### src/rtl/serial_tc_pkg.sv
// Shared types and constants for the serial two's-complement framer.
// Latency: n/a (types, constants and elaboration-time helpers only).
// Backpressure: n/a.
package serial_tc_pkg;

    // SEEK: no 1 seen yet in the current word; INVERT: a 1 has been seen.
    typedef enum logic {
        SEEK   = 1'b0,
        INVERT = 1'b1
    } state_t;

    // Legal word lengths.
    localparam int WIDTH_MIN = 2;
    localparam int WIDTH_MAX = 64;

    function automatic bit width_ok(input int w);
        return (w >= WIDTH_MIN) && (w <= WIDTH_MAX);
    endfunction

    // Counter width able to hold 0..w-1.
    function automatic int cnt_bits(input int w);
        return (w > 1) ? $clog2(w) : 1;
    endfunction

endpackage

### src/rtl/serial_tc_cnt.sv
// Bit-position counter: counts accepted bits 0..WIDTH-1 and wraps to 0.
// Latency: cnt updates on the edge that accepts a bit; first/last decode the current count.
// Backpressure: none; holds while inc=0, clr has priority over inc.
module serial_tc_cnt
    import serial_tc_pkg::*;
#(
    parameter  int WIDTH = 8,
    localparam int CW    = cnt_bits(WIDTH)
) (
    input  logic          clk,
    input  logic          rstn,
    input  logic          inc,
    input  logic          clr,
    output logic [CW-1:0] cnt,
    output logic          first,
    output logic          last
);

    assign first = (cnt == '0);
    assign last  = (cnt == CW'(WIDTH - 1));

    // Advance on each accepted bit, wrapping after the MSB position.
    always_ff @(posedge clk or negedge rstn) begin
        if (!rstn) begin
            cnt <= '0;
        end else if (clr) begin
            cnt <= '0;
        end else if (inc) begin
            cnt <= last ? '0 : cnt + CW'(1);
        end
    end

endmodule

### src/rtl/serial_tc_framed.sv
// Serial LSB-first two's-complement negate / pass-through with word framing (optional ovf via SERIAL_TC_OVF_EN).
// Latency: exactly 1 cycle from accepted input bit to registered output bit.
// Backpressure: none; valid-only stream, clr aborts the current word and discards a coincident bit.
module serial_tc_framed
    import serial_tc_pkg::*;
#(
    parameter int WIDTH = 8
) (
    input  logic clk,
    input  logic rstn,
    input  logic clr,
    input  logic in_valid,
    input  logic in_bit,
    input  logic neg,
    output logic out_valid,
    output logic out_bit,
    output logic out_last
`ifdef SERIAL_TC_OVF_EN
    ,
    output logic ovf,
    output logic ovf_sticky
`endif
);

    localparam int CW = cnt_bits(WIDTH);

    if (!width_ok(WIDTH)) begin : g_bad_width
        $error("serial_tc_framed: WIDTH out of range");
    end

    logic          accept;
    logic          first;
    logic          last;
    logic [CW-1:0] bit_idx;
    logic          unused_bit_idx;
    state_t        state;
    state_t        state_nxt;
    state_t        eff_state;
    logic          mode;
    logic          eff_mode;
    logic          bit_d;
    logic          ovf_d;

    assign accept         = in_valid & ~clr;
    assign unused_bit_idx = ^bit_idx;

    serial_tc_cnt #(
        .WIDTH (WIDTH)
    ) u_cnt (
        .clk   (clk),
        .rstn  (rstn),
        .inc   (accept),
        .clr   (clr),
        .cnt   (bit_idx),
        .first (first),
        .last  (last)
    );

    // Next state and output bit; bit 0 always starts from SEEK with a freshly sampled mode.
    always_comb begin
        eff_state = first ? SEEK : state;
        eff_mode  = first ? neg : mode;
        bit_d     = in_bit;
        ovf_d     = 1'b0;
        state_nxt = state;
        if (eff_state == INVERT) begin
            bit_d = in_bit ^ eff_mode;
        end
        if (clr) begin
            state_nxt = SEEK;
        end else if (accept) begin
            if (last) begin
                state_nxt = SEEK;
                // Only -2^(WIDTH-1) reaches the MSB still in SEEK with a 1 there.
                ovf_d     = eff_mode & (eff_state == SEEK) & in_bit;
            end else if ((eff_state == SEEK) && in_bit) begin
                state_nxt = INVERT;
            end else begin
                state_nxt = eff_state;
            end
        end
    end

    // FSM state register.
    always_ff @(posedge clk or negedge rstn) begin
        if (!rstn) begin
            state <= SEEK;
        end else begin
            state <= state_nxt;
        end
    end

    // Mode is captured on bit 0 and held for the rest of the word.
    always_ff @(posedge clk or negedge rstn) begin
        if (!rstn) begin
            mode <= 1'b0;
        end else if (accept && first) begin
            mode <= neg;
        end
    end

    // Registered output stream, one bit out per accepted bit.
    always_ff @(posedge clk or negedge rstn) begin
        if (!rstn) begin
            out_valid <= 1'b0;
            out_bit   <= 1'b0;
            out_last  <= 1'b0;
        end else begin
            out_valid <= accept;
            out_bit   <= accept & bit_d;
            out_last  <= accept & last;
        end
    end

`ifdef SERIAL_TC_OVF_EN
    // Overflow pulse with out_last, plus a sticky copy held until clr.
    always_ff @(posedge clk or negedge rstn) begin
        if (!rstn) begin
            ovf        <= 1'b0;
            ovf_sticky <= 1'b0;
        end else begin
            ovf        <= accept & ovf_d;
            ovf_sticky <= clr ? 1'b0 : (ovf_sticky | (accept & ovf_d));
        end
    end
`else
    logic unused_ovf_d;
    assign unused_ovf_d = ovf_d;
`endif

endmodule

### config.mk
export PLATFORM = asap7
export DESIGN_NAME = serial_tc_framed
export DESIGN_NICKNAME = d
export VERILOG_FILES = /design/src/rtl/serial_tc_pkg.sv /design/src/rtl/serial_tc_cnt.sv /design/src/rtl/serial_tc_framed.sv
export SDC_FILE = /design/constraint.sdc
export NUM_CORES = 1
export LEC_CHECK = 0
export BUFFER_PORTS_ARGS = -buffer_cell BUFx4_ASAP7_75t_R
export CORE_AREA = 1 1 5.1 5.3
export CORNER = WC
export DETAILED_ROUTE_END_ITERATION = 6
export DIE_AREA = 0 0 6.1 6.3
export GPL_ROUTABILITY_DRIVEN = 0
export PLACE_DENSITY = 0.63
export SYNTH_ARGS = -nofsm -noshare
export SYNTH_HDL_FRONTEND = slang
export SYNTH_SLANG_ARGS = --single-unit
### constraint.sdc
# times in ps, capacitances in fF
create_clock -name clk -period 310 [get_ports clk]
set_clock_uncertainty 5 [all_clocks]
set_input_delay 31 -clock clk [delete_from_list [all_inputs] [get_ports clk]]
set_output_delay 31 -clock clk [all_outputs]
set_load 2 [all_outputs]
==> flow_summary.ini, run 1 <==
[outcome]
status = finished clean

[power_and_ir_drop]
ir_drop_v = 0.00177
power.total_mw = 0.0471
cellPowerDensity_nw_per_um2 = 5520
p_leak_nw = 78.5

[clocking]
clockBufferDepth = 2
cts.sinks = 8
cts-htree-levels = 1
path_clk_slew_ps = 23
clk_latency_ps = 54
post_cts_resized = 0
root_buffer = BUFx2
cts_tree = done
cts_buffers = 3

[route]
wl_per_cell_microns = 1.05
vias = 446
drt_iter0_markers = 0
viasPerCell = 4.90
postRouteAntennaNets = 0
drc = 0
dr.pass1.iters = 1
wirelength_microns = 96

[timing]
slew-limit-headroom_pct = 69.0
finalCriticalPeriod_ps = 296
hold_viol = 0
fmax_mhz = 3380
rsz0062_at_grt = false
setup_tns_ps = 0
final.period_utilization_pct = 95.5
finalSetupViolCount = 0
final_max_slew_viol_count = 0
tightest_slew_ps = 99.2

[worst_hold_path]
hp-class = in -> reg

[yosys]
seq_area_frac_synth_pct = 47.0
synth_top_area_share_pct = 47.0
yosys-top-cells-area = DFFASRHQNx1, OA21x2, BUFx6f
syn_area_sq_um = 6.46
synthCells = 42
synthArstFlopShare_pct = 100
synth.distinct_cells = 19
yosysTopAreaCell = DFFASRHQNx1
synth_warnings = 1
synth_top_flop_cell = DFFASRHQNx1
syn_area_per_cell_sq_um = 0.154
ys_ff_latch = 8

[grt]
overflow = 0
grt_max_degree = 9
gr-usage-all-layers_pct = 3.57
first_global_vias = 422
grt_pass1_wl_microns = 170

[worst_setup_path]
crit_type = reg -> reg
crit_path_end_kind = flop
path_cells = BUFx2 > OR5x1 > INVx2
crit_fanout = 5
critical_path_required_ps = 333
critPathLaunchType = flop
critPathArrivalTime_ps = 319
crit_slowest_cell = DFFASRHQNx1
critPathMaxStageDelay_ps = 119

[die]
rows = 15
initial_core_util_pct = 39.4
dieArea_sq_um = 38.4
dieWidth_microns = 6.10
coreArea_sq_um = 16.4
die_h_microns = 6.30
io_pins = 9

[finish]
layout_common_cells = BUFx4, DFFASRHQNx1, TIEHIx1
fillers = 85
nets = 69
multiInputGateArea_sq_um = 2.57
syn2layout_area_growth_pct = 32.1
regArea_sq_um = 3.03
drive_gt1_share_pct = 45.9
diodes = 0

[placement]
numPortBuffers = 8
hpwl_microns = 75.4

[flow_run]
cap_viol_max_count = 0
## critical path: cells and delay by family (launching register included)
| kind | cells | cell delay, ps |
|---|---|---|
| buf+inv | 2 | 67 |
| flops | 1 | 119 |
| simple gates | 1 | 78 |
## routing by layer
layer,wire (microns),vias to the layer above,track usage (%)
M3,45,22,6.43
M7,0,-,0
M2,33,247,6.84
M1,-,169,-
M6,0,0,0
M5,4,0,1.74
M4,13,8,2.75
## registers in the layout (all words and copies together) (netlist names)
signal,flops
state,1
out_bit,1
out_last,1
out_valid,1
u_cnt.cnt,3
mode,1
## stage by stage
step | util, % | instance area (sq um) | cells | hold WS [ps] | setup slack (ps)
3_5_place_dp | 49.3 | 8.09 | 85 | 31.4 | 14.0
4_1_cts | 52.0 | 8.53 | 91 | 10.9 | 13.7
3_3_place_gp | 49.3 | 8.09 | 85 | 31.5 | 17.9
2_1_floorplan | - | 6.77 | 49 | -2.25 | 46.1
6_report | 52.0 | 8.53 | 91 | 11.5 | 13.8
5_1_grt | 52.0 | 8.53 | 91 | 10.7 | 7.23
## synth_stat cells, drive strengths merged, types with 2 or more instances
library cell / instances
OA21: 5
DFFASRHQN: 8
OR5: 2
NOR2: 2
AND2: 2
INV: 8
BUF: 3
NAND2: 2
## logic make-up (layout without fill, tap and decap cells)
kind of cell	Yosys count	count (layout)	synth area share, %
buffers and inverters	11	23	12.6
XOR/XNOR	1	1	2.48
AND/OR/NAND/NOR	12	12	19.4
flip-flops	8	8	47.0
AO/OA/AOI/OAI	9	9	17.8
other	1	8	0.677
## area by class of cell
| cell class | count | share of cell area (%) |
|---|---|---|
| Clock buffer | 3 | 2.56 |
| Inverter | 8 | 4.44 |
| Multi-Input combinational cell | 22 | 30.1 |
| Sequential cell | 8 | 35.6 |
| Tap cell | 30 | 10.3 |
| Tie cell | 8 | 4.10 |
| Timing Repair Buffer | 12 | 13.0 |
## report_power, final
group          leakage, nW  switching (mW)  internal [mW]
Combinational         59.1         0.00476        0.00608
Clock                 2.83         0.00774        0.00768
Sequential            16.6         0.00221         0.0186
## repair_timing
item,in CTS,in global routing
endpoints found under the hold margin,9,0
setup buffers,0,0
hold buffers,3,0
## final timing paths
check                                  start      endpoint  slack [ps]  cells after the start
worst max register to register  u_cnt.cnt[0]      out_last          14                      3
worst min register to register         state         state         113                      2
worst max-delay path            u_cnt.cnt[0]      out_last          14                      3
min in group asynchronous               rstn          mode          22                      3
worst min-delay path                in_valid  u_cnt.cnt[1]          11                      2
max in group asynchronous               rstn  u_cnt.cnt[0]         259                      3
Power figures use the tool's default switching activity.
==> inputs of run 2 (changes only) <==
clock period = 280 ps   (was 310 ps; I/O delays follow)
==> run 2 against run 1 <==
The flow now finishes with violations (negative setup slack). Sequential share of layout area decreased by 0.36 points. First-iteration DRC count is the same. Clock power rose by 14%. Largest cell class unchanged. Largest power group unchanged.
==> flow_summary.ini, run 2 (synthesized netlist as in run 1, its figures left out) <==
[die]
coreArea_sq_um = 16.4
rows = 15
die_h_microns = 6.30
initial_core_util_pct = 39.4
dieArea_sq_um = 38.4
dieWidth_microns = 6.10
io_pins = 9

[placement]
numPortBuffers = 8
hpwl_microns = 75.9
dp_cells = 86
pre_cts_ws_ps = -2.02

[finish]
largest_register_ffs = 3
drive_gt1_share_pct = 46.8
syn2layout_area_growth_pct = 33.4
regArea_sq_um = 3.03
diodes = 0
multiInputGateArea_sq_um = 2.57
layout_common_cells = BUFx4, DFFASRHQNx1, TIEHIx1
stdcell_count = 92
fillers = 89
nets = 70
top_register = u_cnt.cnt

[power_and_ir_drop]
sequentialPowerShare_pct = 43.8
pwr-share-comb_pct = 22.9
ir_drop_v = 0.00149
clockPowerShare_pct = 33.3
p_int_mw = 0.0360
p_leak_nw = 81.1
cellPowerDensity_nw_per_um2 = 6140
p_sw_share_pct = 31.8
power.switching_mw = 0.0169

[timing]
tightest_slew_ps = 99.3
finalCriticalPeriod_ps = 282
whs_ps = 6.05
final.period_utilization_pct = 101
hold_viol = 0
fmax_mhz = 3550
setup_tns_ps = -1.80
slew-limit-headroom_pct = 69.0
rsz0062_at_grt = true
setup_ws_ps = -1.80
finalSetupViolCount = 1
final_max_slew_viol_count = 0

[worst_setup_path]
critPathMaxStageDelay_ps = 130
crit_slowest_cell = DFFASRHQNx1
crit_type = reg -> reg
critPathArrivalTime_ps = 302
crit_fanout = 7
critPathLaunchType = flop
crit_path_end_kind = flop
critical_path_required_ps = 301
path_cells = NOR2x1 > AO21x1 > AND3x2

[route]
drt_iter0_markers = 0
vias = 427
drc = 0
wirelength_microns = 98
postRouteAntennaNets = 0
viasPerCell = 4.64
dr.pass1.iters = 1
wl_per_cell_microns = 1.07

[clocking]
cts.sinks = 8
cts-htree-levels = 1
root_buffer = BUFx2
path_clk_slew_ps = 26
postCtsSetupRepairBufs = 0
clk_latency_ps = 56
clockBufferDepth = 2
cts_buffers = 3
cts_tree = done

[outcome]
status = complete, but fails checks
violations = negative setup slack

[grt]
first_global_vias = 407
grt_use_m3_pct = 6.51
use_m4_pct = 2.41
grt_pass1_wl_microns = 181
grt_max_degree = 9
top_usage_layer = M2
m2_usage_pct = 8.11
gr-usage-all-layers_pct = 3.90
overflow = 0

[worst_hold_path]
hp-class = in -> reg

[flow_run]
cap_viol_max_count = 0
## run 2: cell count changes in the layout (fill, tap and decap cells not counted), sizes merged
cell / previous run / this run
BUF: 15 / 16
## run 2: final timing paths
| kind | startpoint | end | slack, ps | depth (start not counted) |
|---|---|---|---|---|
| max | u_cnt.cnt[0] | u_cnt.cnt[2] | -2 | 3 |
| min | in_valid | u_cnt.cnt[1] | 6 | 2 |
| max reg2reg | u_cnt.cnt[0] | u_cnt.cnt[2] | -2 | 3 |
| min reg2reg | state | state | 113 | 2 |
| max in group asynchronous | rstn | state | 231 | 3 |
| min in group asynchronous | rstn | out_last | 17 | 3 |
## run 2: power by group through the flow
stage	Combinational (mW)	Sequential (mW)	Clock [mW]
5_1_grt	0.0128	0.0234	0.0190
4_1_cts	0.0122	0.0233	0.0179
6_report	0.0121	0.0232	0.0176
3_3_place_gp	0.0114	0.0236	0
3_5_place_dp	0.0115	0.0236	0
2_1_floorplan	0.0105	0.0223	0
## run 2: metrics by stage
stage | instance area [sq um] | power (mW) | util [%]
finish | 8.62 | 0.0529 | 52.5
global route | 8.62 | 0.0552 | 52.5
CTS | 8.62 | 0.0533 | 52.5
detailed placement | 8.16 | 0.0351 | 49.8
global placement | 8.16 | 0.0350 | 49.8
floorplan | 6.77 | 0.0329 | -
## run 2: final cells by class
class	instances	area share, %
tie	8	4.06
multi-input combinational	22	29.8
tap	30	10.2
timing repair buffer	13	13.9
clock buffer	3	2.54
sequential	8	35.2
inverter	8	4.40
## run 2: critical path, delay by kind of cell, from the launching register on
kind,cells,cell delay (ps)
compound gates,1,34
simple gates,2,82
flops,1,130
## run 2: routing by layer
layer  vias up  wire length (microns)
M1         171                      -
M2         226                     35
M3          25                     46
M4           5                     12
M5           0                      4
M6           0                      0
M7           -                      0
## run 2: what timing repair did
| action | in CTS | in global routing |
|---|---|---|
| hold buffers | 3 | 0 |
| pin swaps | 2 | 0 |
| hold endpoints to repair | 9 | 0 |
| gates resized for setup | 1 | 0 |
| endpoints found under the setup margin | 2 | 4 |
==> inputs of run 3 (changes only) <==
CAP_MARGIN = 20   (was not set)
REMOVE_ABC_BUFFERS = 1   (was not set)
==> run 3 against run 2 <==
Setup slack better by 5.4 ps. Sequential power down 3%. First-iteration DRC count unchanged. Final cell count increased by 1.1%. Power rose by 0.72%. Combinational power up 11%. Wire length down 3.1%. Largest power group unchanged. Clock power barely moved. The flow now finishes without violations. Core utilization grew 0.80 points. Via count increased by 0.47%. Clock-buffer cell count stayed put. Fmax rose by 1.9%.
==> flow_summary.ini, run 3 (synthesized netlist as in run 1, its figures left out) <==
[outcome]
status = finished clean

[finish]
largest_register_ffs = 3
multiInputGateArea_sq_um = 2.57
nets = 71
diodes = 0
fillers = 97
regArea_sq_um = 3.03
layout_common_cells = BUFx2, BUFx4, DFFASRHQNx1, TIEHIx1, INVx1
top_register = u_cnt.cnt
drive_gt1_share_pct = 47.6
syn2layout_area_growth_pct = 35.4

[route]
wl_m2_microns = 32
drc = 0
wl_m3_microns = 46
viasPerCell = 4.61
vias = 429
dr.pass1.iters = 1
wirelength_microns = 95
postRouteAntennaNets = 0
drt_iter0_markers = 0
wl_m4_microns = 11
wl_per_cell_microns = 1.02

[die]
initial_core_util_pct = 39.4
coreArea_sq_um = 16.4
dieWidth_microns = 6.10
io_pins = 9
die_h_microns = 6.30
dieArea_sq_um = 38.4
rows = 15

[clocking]
cts.sinks = 8
clk_latency_ps = 55
cts-htree-levels = 1
cts_tree = done
clockBufferDepth = 2
cts_buffers = 3
root_buffer = BUFx2
path_clk_slew_ps = 23

[flow_run]
cap_viol_max_count = 0

[worst_hold_path]
hp-class = in -> reg
whs_path_depth = 2
holdPathEnd = u_cnt.cnt[1]
worstHoldStart = in_valid

[placement]
hpwl_microns = 76.9
numPortBuffers = 8
pre_cts_ws_ps = 2.86

[timing]
hold_viol = 0
slew-limit-headroom_pct = 72.4
finalSetupViolCount = 0
final_max_slew_viol_count = 0
tightest_slew_ps = 88.4
final.period_utilization_pct = 98.7
finalCriticalPeriod_ps = 276
setup_ws_ps = 3.58
fmax_mhz = 3620

[worst_setup_path]
crit_type = reg -> reg
regToRegSetupSlack_ps = 4
crit_path_end_kind = flop
critPathLaunchType = flop
critPathArrivalTime_ps = 322
r2r_end = u_cnt.cnt[2]
critical_path_required_ps = 326
worstReg2RegStart = u_cnt.cnt[1]
crit_fanout = 6
rr_worst_depth = 3

[grt]
first_global_vias = 390
overflow = 0
grt_pass1_wl_microns = 157
grt_max_degree = 9
gr-usage-all-layers_pct = 3.34

[power_and_ir_drop]
ir_drop_v = 0.00176
p_leak_nw = 83.8
power.total_mw = 0.0533
cellPowerDensity_nw_per_um2 = 6090
run 3: worst max-delay path by stage:
stage,from,end,slack (ps),cells after the start
floorplan,u_cnt.cnt[0],u_cnt.cnt[2],-3,3
global placement,u_cnt.cnt[1],u_cnt.cnt[2],6,3
detailed placement,u_cnt.cnt[1],u_cnt.cnt[2],3,3
CTS,u_cnt.cnt[1],u_cnt.cnt[2],3,3
global route,u_cnt.cnt[1],u_cnt.cnt[2],-0.5,3
finish,u_cnt.cnt[1],u_cnt.cnt[2],4,3
run 3: metrics by stage:
stage | hold slack, ps | setup TNS, ps | util (%) | instances | area (sq um)
floorplan | -5.25 | -2.68 | - | 46 | 6.33
global placement | 28.2 | 0 | 50.2 | 86 | 8.24
detailed placement | 28.6 | 0 | 50.2 | 86 | 8.24
CTS | 8.49 | 0 | 52.9 | 92 | 8.68
global route | 8.90 | -0.498 | 53.3 | 93 | 8.75
finish | 9.70 | 0 | 53.3 | 93 | 8.75
run 3: layout make-up:
| type | count | share of cell area, % |
|---|---|---|
| multi-input combinational | 22 | 29.3 |
| inverter | 8 | 4.33 |
| tap | 30 | 10.0 |
| sequential | 8 | 34.7 |
| tie | 8 | 4.00 |
| timing repair buffer | 14 | 15.2 |
| clock buffer | 3 | 2.50 |
run 3: repair_timing:
item	4_1_cts	5_1_grt
hold buffers	3	0
setup buffers	0	1
gates resized for setup	0	0
endpoints found under the hold margin	9	0
endpoints found under the setup margin	0	2
run 3: power by group:
group	leakage, nW	switching [mW]	total (mW)	internal [mW]
sequential	16.6	0.00197	0.0225	0.0205
clock	2.83	0.00883	0.0173	0.00852
combinational	64.4	0.00591	0.0134	0.00746
run 3: routing by layer:
layer  track usage [%]  share of wire [%]
M6                   0                  0
M4                2.52                 12
M5                1.74                3.2
M3                6.10                 48
M2                6.24                 34
M7                   0                  0
run 3: worst max-delay path, cell delays in order (launching register included):
cell         delay [ps]
DFFASRHQNx1         122
BUFx2                50
OR4x2                66
AND3x2               30
